`src/rtl/seq_mult_param.sv`:
```
// seq_mult_param: parametrised sequential shift-add multiplier.
// One multiply in flight at a time, behind a start/rdy handshake.
// The operands are WIDTH bits wide and the product is 2*WIDTH bits wide.
// signed_mode selects two's-complement or unsigned arithmetic for each operation.
// A completed multiply takes 2*WIDTH cycles and ends with a one-cycle done pulse.
// Optional build macro SEQ_MULT_ZERO_SKIP_EN: a start with a zero operand
// completes from IDLE without running the add/shift sequence.
module seq_mult_param #(
  parameter int WIDTH = 5,
  parameter int CNT_W = $clog2(WIDTH + 1)
) (
  input  logic                 clk,
  input  logic                 rst,
  input  logic                 start,
  input  logic                 signed_mode,
  input  logic [WIDTH-1:0]     multiplicand,
  input  logic [WIDTH-1:0]     multiplier,
  output logic [2*WIDTH-1:0]   product,
  output logic                 rdy,
  output logic                 done,
  output logic [1:0]           state
);

  typedef enum logic [1:0] {
    IDLE  = 2'b00,
    ADD   = 2'b01,
    SHIFT = 2'b10,
    BAD   = 2'b11
  } state_t;

  state_t             st;
  logic [WIDTH:0]     acc;      // {C,A}; in signed mode a sign-extended accumulator
  logic [WIDTH-1:0]   b_reg;
  logic [WIDTH-1:0]   q_reg;
  logic [CNT_W-1:0]   p_cnt;
  logic               mode_reg;

  logic [WIDTH:0]     b_ext;
  logic [WIDTH:0]     acc_add;
  logic [WIDTH:0]     acc_sh;
  logic [WIDTH-1:0]   q_sh;
  logic               shift_in;
  logic               zero_op;

  assign state = st;

`ifdef SEQ_MULT_ZERO_SKIP_EN
  assign zero_op = (multiplicand == '0) || (multiplier == '0);
`else
  assign zero_op = 1'b0;
`endif

  // Next accumulator values for the ADD step and for the right shift of {A,Q}.
  always_comb begin
    // NOTE: every signal gets a default first so no path leaves it unassigned (no latch).
    b_ext    = mode_reg ? {b_reg[WIDTH-1], b_reg} : {1'b0, b_reg};
    acc_add  = acc;
    if (q_reg[0]) begin
      // The final multiplier bit of a two's-complement operand carries negative weight.
      if (mode_reg && (p_cnt == CNT_W'(1)))
        acc_add = acc - b_ext;
      else
        acc_add = acc + b_ext;
    end
    shift_in = mode_reg & acc[WIDTH];
    acc_sh   = {shift_in, acc[WIDTH:1]};
    q_sh     = {acc[0], q_reg[WIDTH-1:1]};
  end

  // Controller FSM and datapath registers. The outputs are registered.
  always_ff @(posedge clk) begin
    if (rst) begin
      // NOTE: sequential state uses non-blocking assignments so all registers update together.
      st       <= IDLE;
      acc      <= '0;
      b_reg    <= '0;
      q_reg    <= '0;
      p_cnt    <= '0;
      mode_reg <= 1'b0;
      product  <= '0;
      rdy      <= 1'b1;
      done     <= 1'b0;
    end else begin
      done <= 1'b0;
      unique case (st)
        IDLE: begin
          rdy <= 1'b1;
          if (start) begin
            if (zero_op) begin
              // Zero fast path: the result is known, so the FSM stays idle.
              product <= '0;
              done    <= 1'b1;
            end else begin
              b_reg    <= multiplicand;
              q_reg    <= multiplier;
              mode_reg <= signed_mode;
              acc      <= '0;
              p_cnt    <= CNT_W'(WIDTH);
              rdy      <= 1'b0;
              st       <= ADD;
            end
          end
        end
        ADD: begin
          acc   <= acc_add;
          p_cnt <= p_cnt - CNT_W'(1);
          st    <= SHIFT;
        end
        SHIFT: begin
          acc   <= acc_sh;
          q_reg <= q_sh;
          if (p_cnt == '0) begin
            product <= {acc_sh[WIDTH-1:0], q_sh};
            done    <= 1'b1;
            rdy     <= 1'b1;
            st      <= IDLE;
          end else begin
            st <= ADD;
          end
        end
        default: begin
          // The unused encoding returns to IDLE.
          rdy <= 1'b1;
          st  <= IDLE;
        end
      endcase
    end
  end

endmodule

```
`config.mk`:
```
export PLATFORM = ihp-sg13g2
export DESIGN_NAME = seq_mult_param
export DESIGN_NICKNAME = d
export VERILOG_FILES = /design/src/rtl/seq_mult_param.sv
export SDC_FILE = /design/constraint.sdc
export NUM_CORES = 1
export LEC_CHECK = 0
export BUFFER_PORTS_ARGS = -buffer_cell sg13g2_buf_2
export CAP_MARGIN = 20
export CELL_PAD_IN_SITES_DETAIL_PLACEMENT = 2
export CELL_PAD_IN_SITES_GLOBAL_PLACEMENT = 2
export CORE_UTILIZATION = 30
export CTS_CLUSTER_DIAMETER = 60
export DETAILED_ROUTE_END_ITERATION = 7
export PLACE_DENSITY_LB_ADDON = 0.05
export SLEW_MARGIN = 20
export SYNTH_ARGS = -nofsm -noshare
export SYNTH_HDL_FRONTEND = slang
export SYNTH_SLANG_ARGS = --single-unit
```
`constraint.sdc`:
```
create_clock -name clk -period 2.58 [get_ports clk]
set_clock_uncertainty 0.1 [all_clocks]
set_input_delay 0.258 -clock clk [delete_from_list [all_inputs] [get_ports clk]]
set_output_delay 0.258 -clock clk [all_outputs]
set_load 0.02 [all_outputs]
```
# ---- Word level (Yosys, flattened, before mapping)
# Cells that the tools add are included.
dict set report op_classes {
  add_sub_neg 3
  eq_ne 6
  n_mux 16
  n_bitwise 3
  n_reduce_logical 13
}
# op n
set op_table {}
lappend op_table {{$mux W6} 4}
lappend op_table {{$pmux W6 S3} 1}
lappend op_table {{$pmux W5 S2} 1}
lappend op_table {{$reduce_and A2 Y1} 5}
lappend op_table {{$add A6 B6 Y6} 1}
lappend op_table {{$ne A2 B2 Y1 const B} 3}
lappend op_table {{$pmux W2 S3} 1}
lappend op_table {{$pmux W3 S2} 1}
lappend op_table {{$sub A6 B6 Y6} 1}
lappend op_table {{$mux W5} 1}
lappend op_table {{$mux W1} 4}
lappend op_table {{$reduce_bool A2 Y1} 2}
lappend op_table {{$eq A3 B1 Y1 const B} 1}
lappend op_table {{$logic_not A3 Y1} 1}
lappend op_table {{$mux W3} 1}
lappend op_table {{$pmux W1 S3} 1}
lappend op_table {{$reduce_and A3 Y1} 1}
lappend op_table {{$reduce_bool A3 Y1} 1}
lappend op_table {{$sub A3 B1 Y3 const B} 1}
lappend op_table {{$eq A2 B1 Y1 const B} 1}
lappend op_table {{$eq A2 B2 Y1 const B} 1}
lappend op_table {{$logic_not A2 Y1} 1}
lappend op_table {{$mux W2} 1}
lappend op_table {{$not A1 Y1} 2}
lappend op_table {{other kinds (3)} 3}
dict set report word_totals {
  ff_bits 34
  inputBits 14
  output_inout_bits 14
  wordCells 50
}

# ---- Logic depth before layout (Yosys ltp)
# Gate-level depths: netlist (run 1).
dict set report depth {
  ltp_word 5
  depth_mapped 8
  depth_no_buf 7
}

# ---- Worst setup path before layout (run 1)
# No wires, ideal clock.
dict set report synth_timing {
  path_type {register to register}
  from {reg p_cnt[0]}
  to {reg acc[4]}
  setup_ns 0.124
  arrival_ns 1.172
  required_ns 2.356
  setup_slack_ns 1.184
  stages_incl_launch_ff 7
  path_buffers 0
  period_less_slack_ns 1.396
  cell_sequence {dfrbpq_1 nor2b_2 nand2_2 a21o_1 a221oi_1 mux2_1 or4_1}
}
dict set report synth_via {
  elab_chain_len 5
}
# element line
set synth_rtl {}
lappend synth_rtl {{start, declared} 35} ;# logic [CNT_W-1:0] p_cnt;
lappend synth_rtl {{start signal, assigned} 98} ;# p_cnt <= CNT_W'(WIDTH);
lappend synth_rtl {{start signal, assigned} 106} ;# p_cnt <= p_cnt - CNT_W'(1);
lappend synth_rtl {{$eq A3 B1 Y1} 60} ;# if (mode_reg && (p_cnt == CNT_W'(1)))
lappend synth_rtl {{$logic_and A1 B1 Y1} 60}
lappend synth_rtl {{$mux W6} 60}
lappend synth_rtl {{$mux W6} 58} ;# if (q_reg[0]) begin
lappend synth_rtl {{$pmux W6 S3} 85} ;# unique case (st)
lappend synth_rtl {{end signal, assigned} 110} ;# acc <= acc_sh;
lappend synth_rtl {{end, declared} 32} ;# logic [WIDTH:0] acc;
# Every way passes these cells. The select of a mux whose other input is x is not followed.
# A chain may end at the register's enable or synchronous reset.

# ---- Final worst setup path (run 1)
dict set report layout_timing {
  from {reg acc[1]}
  to {reg acc[5]}
}
dict set report layout_via {
  elab_chain_len 4
  word_cells_on_any_way 5
  cone_classes {add/sub: 2; mux: 3}
}
# element line
set layout_rtl {}
lappend layout_rtl {{$add A6 B6 Y6 / $sub A6 B6 Y6 (equally long branches)} {63, 61}}
lappend layout_rtl {{$mux W6 *} 60}
lappend layout_rtl {{$mux W6 *} 58}
lappend layout_rtl {{$pmux W6 S3 *} 85}
# Mark *: on every way between the ends. The rest lies on a longest branch, timed or not. The select of a mux whose other input is x is not followed.

==> results of run 1 <==
-- placed cells by master (no fill, tap or decap), types with 2 or more instances in the layout --
master           instances
sg13g2_a21o_1            7
sg13g2_or4_1             2
sg13g2_tiehi            34
sg13g2_inv_1            19
sg13g2_nor2b_2           3
sg13g2_buf_4             9
sg13g2_nand2b_1         10
sg13g2_nor3_1            7
sg13g2_or2_1             3
sg13g2_nand2_1          47
sg13g2_and2_1            3
sg13g2_nor2_1           26
sg13g2_a22oi_1           7
sg13g2_nand3_1           6
sg13g2_a21oi_1          40
sg13g2_nand4_1           3
sg13g2_buf_2            27
sg13g2_and3_1            4
sg13g2_a221oi_1          6
sg13g2_nor2b_1           3
sg13g2_xnor2_1           6
sg13g2_o21ai_1          15
sg13g2_buf_1            19
sg13g2_xor2_1            5
sg13g2_mux2_1            5
sg13g2_dfrbpq_1         34
sg13g2_nand3b_1          2
sg13g2_nor4_1            7
-- report_power, final --
group          switching, uW  total [uW]  internal, uW
Sequential              19.3         758           739
Clock                    142         278           135
Combinational            105         170          65.1
-- through the flow --
| stage | hold WS [ns] | total power (uW) |
|---|---|---|
| floorplan | 0.184 | 888 |
| global placement | 0.190 | 934 |
| detailed placement | 0.191 | 936 |
| CTS | 0.0813 | 1220 |
| global route | 0.0692 | 1270 |
| finish | 0.0985 | 1210 |
-- worst paths after layout --
check,start,to,slack [ns]
setup / recovery,acc[1]$_SDFFE_PP0P_,acc[5]$_SDFFE_PP0P_,0.91
hold / removal,signed_mode,mode_reg$_SDFFE_PP0P_,0.1
setup reg to reg,acc[1]$_SDFFE_PP0P_,acc[5]$_SDFFE_PP0P_,0.91
hold reg to reg,product[7]$_SDFFE_PP0P_,product[7]$_SDFFE_PP0P_,0.20
-- Yosys cell counts, types with 6 or more instances --
library cell and n:
sg13g2_inv_1 13, sg13g2_xnor2_1 6, sg13g2_a221oi_1 6, sg13g2_o21ai_1 15, sg13g2_nand2_1 47, sg13g2_nand2b_1 10
sg13g2_a22oi_1 7, sg13g2_nor2_1 26, sg13g2_dfrbpq_1 34, sg13g2_nand3_1 6, sg13g2_nor3_1 7, sg13g2_buf_1 11
sg13g2_nor4_1 7, sg13g2_a21oi_1 40, sg13g2_a21o_1 7
-- worst min-delay path, delay by kind of cell --
family | cells | cell delay, ns
and+or+nand+nor | 1 | 0.03
AOI/OAI and AO/OA | 1 | 0.05
buffers and inverters | 1 | 0.06
-- cell families after synthesis --
group | after synthesis
compound gates | 75
xor+xnor | 11
buf+inv | 29
flops | 34
mux | 5
other cells | 1
simple gates | 131
-- layout make-up --
class / count / area (um^2) / share of cell area
Timing Repair Buffer: 46 / 383 / 0.0819
Clock buffer: 9 / 131 / 0.0279
Inverter: 13 / 70.8 / 0.0151
Sequential cell: 34 / 1670 / 0.356
Tie cell: 34 / 247 / 0.0528
Clock inverter: 6 / 32.7 / 0.00698
Multi-Input combinational cell: 222 / 2150 / 0.459
-- per-layer routing --
metal   wire length (um)  vias to the layer above
Metal5                 0                        -
Metal4                62                        0
Metal3              4580                       16
Metal2              4840                     1001
Metal1                 -                     1144
==> qor.tcl, run 1 <==
set qor(final_hold_viol_count) 0
set qor(post_synth_num_cell_types) 33
set qor(tcrit_tclk_final) 0.648
set qor(combinational_family_with_the_most_area_after_synthesis) {simple AND/OR/NAND/NOR gates}
set qor(setup-violations-final) 0
set qor(timing.critical_path.fanout_max) 8
set qor(global_route_track_usage_on_metal4) 0
set qor(cts.repair.resized) 0
set qor(endpoint_kind) {flip-flop}
set qor(crit_slowest_cell) {sg13g2_dfrbpq_1}
set qor(p_leak_uw) 0.530
set qor(remaining_max_slew_budget_at_the_tightest_pin) 0.840
set qor(largest_register_ffs) 10
set qor(final_design_area_no_fill_um2) 4680
set qor(yosys_register_bits) 34
set qor(worstMarginPinSlew_ns) 0.402
set qor(die-area_um2) 22900
set qor(area.growth.synth_to_final_pct) 14.9
set qor(fin_cells) 364
set qor(placed_cell_area_um2) 4510
set qor(top_level_ports) 28
set qor(totalNegativeSetupSlack_ns) 0
set qor(number_of_filler_instances_in_the_final_layout) 961
set qor(buf_inv_stages_crit_path) 1
set qor(cp_cell_sequence) {buf_1, nor2b_1, nor4_1, a21o_1, a22oi_1, nor2b_2, a21o_1, nand4_1}
set qor(worst_path_most_repeated_cell) {sg13g2_a21o_1}
set qor(layout.nets) 374
set qor(ant_diodes) 0
set qor(detail_route.wirelength_mm) 9.49
set qor(yosys_warnings) 1
set qor(port_buffers) 27
set qor(max_clock_freq_mhz) 598
set qor(powerDensity_nw_per_um2) 258
set qor(cts_hold_buffers) 0
set qor(cts.root.buffer_cell) {sg13g2_buf_4}
set qor(detailedRoute.firstPassIterationCount) 4
set qor(detail_route.vias_per_cell) 5.94
set qor(worst_ir_drop_vdd_mv) 1.60
set qor(global_route_metal3_utilization) 0.101
set qor(postSynth.topFlopCell) {sg13g2_dfrbpq_1}
set qor(layout-drive-gt1-share) 0.118
set qor(cts_tree) {done}
set qor(dieWidth_um) 151
set qor(clock_sink_count) 34
set qor(mappedNetlistArea_um2) 4070
set qor(ant_nets) 0
set qor(post-place-ws_ns) 0.933
set qor(fraction_of_metal2_tracks_used_by_global_routing) 0.140
set qor(worst_skew_pair.late_latency_ns) 0.23
set qor(track_usage) 0.0590
set qor(rows) 30
set qor(min_path_cells) 3
set qor(synth_compound_area_frac) 0.185
set qor(cts_max_path_buffers) 2
set qor(setup.worst_path.start_class) {flip-flop}
set qor(synth_top_area_share) 0.409
set qor(synth_sequential_area_ratio) 0.409
set qor(cts_setup_buffers) 0
set qor(hold_class) {primary input to flip-flop}
set qor(synth_area_leaders) {sg13g2_dfrbpq_1, sg13g2_a21oi_1, sg13g2_nand2_1}
set qor(postLayoutCoreUtil) 0.355
set qor(cts_made_buffers) 9
set qor(initial_utilization) 0.309
set qor(layout_min_cycle_time_ns) 1.67
set qor(synth_area_leader_cell) {sg13g2_dfrbpq_1}
set qor(grt_max_degree) 9
set qor(run_status) {completed}
set qor(rsz0062_at_grt) {no}
set qor(grt_most_used_layer) {Metal2}
set qor(max_cap_check_violation_count) 0
set qor(pins_over_their_fanout_limit) 0
set qor(report.final.slew_viol_count) 0
set qor(via_count_of_the_first_global_routing_pass) 2384
set qor(overflow) 0
set qor(average_cell_area_after_synthesis_um2) 14.2
set qor(postLayoutSetupSlackWorst_ns) 0.908
set qor(core-area_um2) 13200
set qor(antenna_found_initial) 0
set qor(cp_data_arrival_time_ns) 1.67
set qor(cts_max_level) 3
set qor(top_family_by_delay_on_critical_path) {simple AND/OR/NAND/NOR gates}
set qor(grt_first_pass_wirelength_mm) 15.5
set qor(timing.critical_path.depth) 8
set qor(cp_slowest_stage_delay_ns) 0.27
set qor(detailedRoute.firstIterationViolations) 72
set qor(synth_simple_gate_area_share) 0.281
set qor(depth_of_the_most_critical_reg_to_reg_path) 8
set qor(vias) 2161
set qor(yosys-mux-area-fraction) 0.0223
set qor(gp_congestion) 0.467
set qor(cp_data_required_time_ns) 2.57
set qor(clk_pin_slew_worst_paths_ns) 0.05
set qor(reg_top3) {product x10, acc x6}
set qor(die_height_um) 151
set qor(tapcell.inserted) 0
set qor(place_hpwl_mm) 7.47
set qor(detail_route.drc_violations) 0
set qor(synthCells) 286
set qor(dpl.cell_count) 349
set qor(critPathKind) {flip-flop to flip-flop}
set qor(xor_xnor_fraction_of_synth_area) 0.0392
set qor(avgRoutedWirePerCell_um) 26.1
set qor(most_flops_register) {product}
Note: power is estimated with default switching activity, not from simulation.
==> run 2, diff against run 1 <==
Clock period 2.58 ns to 1.45 ns, I/O delays scaled along.
==> qor.tcl, run 2 (synthesis results as in run 1) <==
set qor(report.final.slew_viol_count) 0 ;# unchanged
set qor(final_hold_viol_count) 0 ;# unchanged
set qor(max_cap_check_violation_count) 0 ;# unchanged
set qor(cts_max_path_buffers) 2 ;# unchanged
set qor(rsz0062_at_grt) {yes}
set qor(detail_route.wirelength_mm) 10.1 ;# +6.7%
set qor(timing.critical_path.fanout_max) 7 ;# -1
set qor(cp_data_required_time_ns) 1.46 ;# -1.11 ns
set qor(setup-violations-final) 2 ;# +2
set qor(max_clock_freq_mhz) 671 ;# +12%
set qor(via_count_of_the_first_global_routing_pass) 2607 ;# +9.4%
set qor(clk_pin_slew_worst_paths_ns) 0.05 ;# about the same
set qor(detail_route.vias_per_cell) 5.53 ;# -6.8%
set qor(metal3WireLength_mm) 4.71 ;# +2.7%
set qor(cp_data_arrival_time_ns) 1.50 ;# -0.17 ns
set qor(grt_max_degree) 9 ;# unchanged
set qor(overflow) 0 ;# unchanged
set qor(avgRoutedWirePerCell_um) 24.3 ;# -6.8%
set qor(dieWidth_um) 151 ;# unchanged
set qor(die_height_um) 151 ;# unchanged
set qor(grt_most_used_layer) {Metal2}
set qor(cts_made_buffers) 9 ;# unchanged
set qor(layout_min_cycle_time_ns) 1.49 ;# -0.182 ns
set qor(totalNegativeSetupSlack_ns) -0.0517 ;# -0.0517 ns
set qor(worstMarginPinSlew_ns) 0.332 ;# -0.0695 ns
set qor(fraction_of_metal2_tracks_used_by_global_routing) 0.151 ;# +0.0114
set qor(core-area_um2) 13200 ;# unchanged
set qor(antenna_found_initial) 0 ;# unchanged
set qor(initial_utilization) 0.309 ;# unchanged
set qor(p_leak_uw) 0.503 ;# -5.2%
set qor(vias) 2308 ;# +6.8%
set qor(postLayoutSetupSlackWorst_ns) -0.0400 ;# -0.948 ns
set qor(internal-power_uw) 1720 ;# +83%
set qor(share_seq_of_total_power) 0.608 ;# -0.021
set qor(metal4WireLength_um) 107 ;# +73%
set qor(crit_slowest_cell) {sg13g2_dfrbpq_2}
set qor(layout.nets) 427 ;# +14%
set qor(setup.worst_path.start_class) {flip-flop}
set qor(remaining_max_slew_budget_at_the_tightest_pin) 0.867 ;# +0.0277
set qor(combPwrFrac) 0.168 ;# +0.027
set qor(run_status) {complete, but fails checks}
set qor(largest_register_ffs) 10 ;# unchanged
set qor(most_flops_register) {product}
set qor(hold_class) {primary input to flip-flop}
set qor(power.clock.fraction) 0.224 ;# -0.006
set qor(grt_first_pass_wirelength_mm) 16.5 ;# +6.4%
set qor(mostFrequentLayoutCells) {sg13g2_buf_1, sg13g2_nand2_1, sg13g2_a21oi_1}
set qor(finalHoldWorstSlack_ns) 0.0299 ;# -0.0686 ns
set qor(violated_checks) {setup timing}
set qor(detail_route.drc_violations) 0 ;# unchanged
set qor(worst_skew_pair.late_latency_ns) 0.23 ;# about the same
set qor(worst_path_most_repeated_cell) {sg13g2_a21o_1}
set qor(top_family_by_delay_on_critical_path) {compound AO/OA/AOI/OAI gates}
set qor(cp_slowest_stage_delay_ns) 0.21 ;# -0.06 ns
set qor(cp_cell_sequence) {buf_2, a21o_1, a221oi_1, a21o_1, a22oi_1, buf_1, and3_1, mux2_1, or4_1}
set qor(detailedRoute.firstPassIterationCount) 4 ;# unchanged
set qor(endpoint_kind) {flip-flop}
set qor(rows) 30 ;# unchanged
set qor(metal2_layer_wirelength_in_the_final_routing_mm) 5.31 ;# +9.7%
set qor(cts_tree) {done}
set qor(tapcell.inserted) 0 ;# unchanged
set qor(powerDensity_nw_per_um2) 425 ;# +65%
set qor(track_usage) 0.0623 ;# +0.00329
set qor(die-area_um2) 22900 ;# unchanged
set qor(area.growth.synth_to_final_pct) 28.0
set qor(top_level_ports) 28 ;# unchanged
set qor(clock_sink_count) 34 ;# unchanged
set qor(pins_over_their_fanout_limit) 0 ;# unchanged
set qor(detailedRoute.firstIterationViolations) 112 ;# +56%
set qor(place_hpwl_mm) 7.99 ;# +7.0%
set qor(cts_max_level) 3 ;# unchanged
set qor(global_route_track_usage_on_metal4) 0 ;# unchanged
set qor(ant_nets) 0 ;# unchanged
set qor(layout_commonest_cell) {sg13g2_buf_1}
set qor(buf_inv_stages_crit_path) 2 ;# +1
set qor(critPathKind) {flip-flop to flip-flop}
set qor(worst_ir_drop_vdd_mv) 7.07 ;# +340%
set qor(switching_share) 0.224 ;# +0.00307
set qor(global_route_metal3_utilization) 0.103 ;# +0.00284
set qor(ant_diodes) 0 ;# unchanged
set qor(tcrit_tclk_final) 1.03 ;# +0.380
set qor(total_switching_power_uw) 496 ;# +86%
set qor(gp_congestion) 0.469 ;# +0.51%
set qor(cts.root.buffer_cell) {sg13g2_buf_4}
set qor(port_buffers) 27 ;# unchanged
set qor(reg_top3) {product x10, acc x6}
set qor(layout-drive-gt1-share) 0.153 ;# +0.0353
[run 2: power groups by stage]
stage / sequential, uW / combinational, uW / clock (uW)
floorplan: 1350 / 226 / 0
global placement: 1360 / 332 / 0
detailed placement: 1360 / 339 / 0
CTS: 1350 / 351 / 524
global route: 1350 / 419 / 569
finish: 1350 / 373 / 495
[run 2: through the flow]
step                      std cells  worst slack, ns  power (uW)   util  instance area, um^2
after floorplan                 319           0.0537        1580      -                 4310
after detailed placement        385          -0.0867        1700  0.363                 4790
after global routing            417           -0.118        2340  0.395                 5210
after global placement          385           0.0142        1690  0.363                 4790
after CTS                       406          0.00173        2220  0.383                 5050
final                           417          -0.0400        2220  0.395                 5210
[run 2: area by class of cell]
cell class	instances	area, um^2
clock buffers	9	131
clock inverters	6	32.7
fillers	953	7970
inverters	13	70.8
multi-input cells	222	2200
flip-flops and latches	34	1670
tie cells	34	247
repair buffers	99	851
[run 2: worst reg2reg max path, delay by kind of cell, from the launching register on]
family,cells,stage delay [ns]
DFF,1,0.21
buffers and inverters,2,0.21
muxes,1,0.11
and+or+nand+nor,2,0.26
AOI/OAI and AO/OA,4,0.49
[run 2: worst paths after layout]
path	startpoint	end	slack (ns)	cells past startpoint
min	rst	state[0]$_SDFFE_PP0P_	0.03	2
max	b_reg[1]$_SDFFE_PP0P_	acc[4]$_SDFFE_PP0P_	-0.04	9
min reg2reg	product[3]$_SDFFE_PP0P_	product[3]$_SDFFE_PP0P_	0.20	2
max reg2reg	b_reg[1]$_SDFFE_PP0P_	acc[4]$_SDFFE_PP0P_	-0.04	9
[run 2: metal layers]
| layer | part of all wire | vias up |
|---|---|---|
| Metal1 | - | 1244 |
| Metal2 | 0.52 | 1045 |
| Metal3 | 0.46 | 19 |
| Metal4 | 0.011 | 0 |
| Metal5 | 0 | - |
[run 2: what timing repair did]
item                       4_1_cts  5_1_grt
gates resized for setup          3       12
hold endpoints to repair         5        1
setup endpoints to repair        3        4
setup buffers                    1       11
hold buffers                     5        1
pin swaps                        1        9
==> run 3, diff against run 2 <==
Settings changed: CELL_PAD_IN_SITES_DETAIL_PLACEMENT 2 to not set, CELL_PAD_IN_SITES_GLOBAL_PLACEMENT 2 to not set.
==> qor.tcl, run 3 (synthesis results as in run 1) <==
set qor(run_status) {completed}
set qor(layout_min_cycle_time_ns) 1.44 ;# -0.0497 ns
set qor(place_hpwl_mm) 7.00 ;# -12%
set qor(grt_max_degree) 9 ;# unchanged
set qor(top_family_by_delay_on_critical_path) {compound AO/OA/AOI/OAI gates}
set qor(tapcell.inserted) 0 ;# unchanged
set qor(most_flops_register) {product}
set qor(port_buffers) 27 ;# unchanged
set qor(layout.nets) 422 ;# -1.2%
set qor(rsz0062_at_grt) {yes}
set qor(detailedRoute.firstIterationViolations) 136 ;# +21%
set qor(ant_nets) 0 ;# unchanged
set qor(crit_slowest_cell) {sg13g2_dfrbpq_2}
set qor(ant_diodes) 0 ;# unchanged
set qor(track_usage) 0.0550 ;# -0.00730
set qor(largest_register_ffs) 10 ;# unchanged
set qor(cts_made_buffers) 9 ;# unchanged
set qor(detail_route.drc_violations) 0 ;# unchanged
set qor(hold_path_end) {q_reg[4]$_SDFFE_PP0P_}
set qor(mostFrequentLayoutCells) {sg13g2_buf_1, sg13g2_nand2_1, sg13g2_a21oi_1}
set qor(clock_sink_count) 34 ;# unchanged
set qor(cp_slowest_stage_delay_ns) 0.19 ;# -0.02 ns
set qor(initial_utilization) 0.309 ;# unchanged
set qor(regToRegStartpoint) {p_cnt[0]$_SDFFE_PP0P_}
set qor(rows) 30 ;# unchanged
set qor(totalNegativeSetupSlack_ns) 0 ;# +0.0517 ns
set qor(layout_commonest_cell) {sg13g2_buf_1}
set qor(dieWidth_um) 151 ;# unchanged
set qor(metal2_layer_wirelength_in_the_final_routing_mm) 4.70 ;# -11%
set qor(final_hold_viol_count) 0 ;# unchanged
set qor(reg_top3) {product x10, acc x6}
set qor(overflow) 0 ;# unchanged
set qor(max_clock_freq_mhz) 694 ;# +3.4%
set qor(critPathKind) {flip-flop to flip-flop}
set qor(remaining_max_slew_budget_at_the_tightest_pin) 0.865 ;# -0.00221
set qor(power.clock.fraction) 0.221 ;# -0.003
set qor(switching_share) 0.213 ;# -0.0107
set qor(buf_inv_stages_crit_path) 2 ;# unchanged
set qor(detailedRoute.firstPassIterationCount) 4 ;# unchanged
set qor(cp_cell_sequence) {nor2b_2, a221oi_1, a21o_1, a22oi_1, buf_1, buf_1, a21oi_1, or4_1}
set qor(worst_ir_drop_vdd_mv) 4.26 ;# -40%
set qor(detail_route.vias_per_cell) 5.43 ;# -1.9%
set qor(p_leak_uw) 0.515 ;# +2.4%
set qor(worst_skew_pair.late_latency_ns) 0.23 ;# about the same
set qor(report.final.slew_viol_count) 0 ;# unchanged
set qor(grt_first_pass_wirelength_mm) 14.5 ;# -12%
set qor(clk_pin_slew_worst_paths_ns) 0.04 ;# about the same
set qor(internal-power_uw) 1720 ;# about the same
set qor(setup.reg_to_reg.worst_slack_ns) 0.01 ;# +0.05 ns
set qor(pins_over_their_fanout_limit) 0 ;# unchanged
set qor(vias) 2237 ;# -3.1%
set qor(core-area_um2) 13200 ;# unchanged
set qor(combPwrFrac) 0.162 ;# -0.006
set qor(worstMarginPinSlew_ns) 0.338 ;# +0.00554 ns
set qor(tcrit_tclk_final) 0.993 ;# -0.0343
set qor(cp_data_arrival_time_ns) 1.45 ;# -0.05 ns
set qor(die_height_um) 151 ;# unchanged
set qor(timing.critical_path.fanout_max) 4 ;# -3
set qor(cts_max_path_buffers) 2 ;# unchanged
set qor(die-area_um2) 22900 ;# unchanged
set qor(antenna_found_initial) 0 ;# unchanged
set qor(via_count_of_the_first_global_routing_pass) 2372 ;# -9.0%
set qor(cts_tree) {done}
set qor(setup.worst_path.start_class) {flip-flop}
set qor(min_path_cells) 5 ;# +3
set qor(avgRoutedWirePerCell_um) 21.2 ;# -13%
set qor(gp_congestion) 0.469 ;# about the same
set qor(hold_path_startpoint) {multiplier[4]}
set qor(metal4WireLength_um) 36 ;# -66%
set qor(finalHoldWorstSlack_ns) 0.0619 ;# +0.0319 ns
set qor(cp_data_required_time_ns) 1.46 ;# about the same
set qor(total_switching_power_uw) 466 ;# -6.0%
set qor(share_seq_of_total_power) 0.617 ;# +0.009
set qor(cts_max_level) 3 ;# unchanged
set qor(depth_of_the_most_critical_reg_to_reg_path) 8 ;# -1
set qor(top_level_ports) 28 ;# unchanged
set qor(powerDensity_nw_per_um2) 425 ;# -0.18%
set qor(layout-drive-gt1-share) 0.150 ;# -0.00299
set qor(setup-violations-final) 0 ;# -2
set qor(max_cap_check_violation_count) 0 ;# unchanged
set qor(hold_class) {primary input to flip-flop}
set qor(cts.root.buffer_cell) {sg13g2_buf_4}
set qor(endpoint_kind) {flip-flop}
set qor(worst_path_most_repeated_cell) {sg13g2_buf_1}
set qor(detail_route.wirelength_mm) 8.75 ;# -14%
set qor(metal3WireLength_mm) 4.01 ;# -15%
set qor(reg2reg_to) {acc[4]$_SDFFE_PP0P_}
set qor(area.growth.synth_to_final_pct) 26.5
run 3: final cells by class:
class | count | area [um^2]
fill | 889 | 8030
inverter | 13 | 70.8
sequential | 34 | 1670
tie | 34 | 247
clock buffer | 9 | 131
timing repair buffer | 94 | 829
multi-input combinational | 222 | 2160
clock inverter | 6 | 32.7
run 3: how the worst max path moves through the flow:
stage                                      from  cells after the start  slack (ns)                   to
final                     p_cnt[0]$_SDFFE_PP0P_                      8        0.01  acc[4]$_SDFFE_PP0P_
after global routing      p_cnt[0]$_SDFFE_PP0P_                      9       -0.08  acc[5]$_SDFFE_PP0P_
after CTS                 p_cnt[2]$_SDFFE_PP0P_                      8       0.006  acc[5]$_SDFFE_PP0P_
after detailed placement  b_reg[1]$_SDFFE_PP0P_                      8       -0.07  acc[5]$_SDFFE_PP0P_
after global placement    b_reg[1]$_SDFFE_PP0P_                      8       -0.04  acc[5]$_SDFFE_PP0P_
after floorplan           p_cnt[0]$_SDFFE_PP0P_                      6        0.05  acc[4]$_SDFFE_PP0P_
run 3: power by group through the flow:
stage               clock [uW]  combinational [uW]  sequential [uW]
finish                     483                 354             1350
global route               553                 397             1350
CTS                        504                 342             1350
detailed placement           0                 324             1360
global placement             0                 327             1360
floorplan                    0                 226             1350
run 3: worst min-delay path: cells and delay by family:
| family | cells | cell delay (ns) |
|---|---|---|
| AND/OR/NAND/NOR | 2 | 0.06 |
| AO/OA/AOI/OAI | 2 | 0.10 |
| buffers and inverters | 1 | 0.06 |
run 3: through the flow:
stage                     total power, uW  cells  instance area (um^2)  worst slack (ns)  utilization
after floorplan                      1580    319                  4310            0.0537            -
after CTS                            2190    407                  5070           0.00574        0.385
after global routing                 2300    412                  5150           -0.0816        0.391
after detailed placement             1690    382                  4770           -0.0669        0.362
final                                2190    412                  5150           0.00967        0.391
after global placement               1690    382                  4770           -0.0374        0.362
run 3: per-layer routing:
layer,vias to the layer above,share of wire,track usage
Metal5,-,0.00057,0
Metal4,2,0.0041,0
Metal3,20,0.46,0.0908
Metal2,980,0.54,0.134
Metal1,1235,-,-
run 3: timing repair:
item                                   4_1_cts  5_1_grt
pin swaps                                    2        6
resized for setup                            3        8
setup endpoints to repair                    3        3
setup buffers                                3        5
hold buffers                                 7        0
endpoints found under the hold margin        7        0
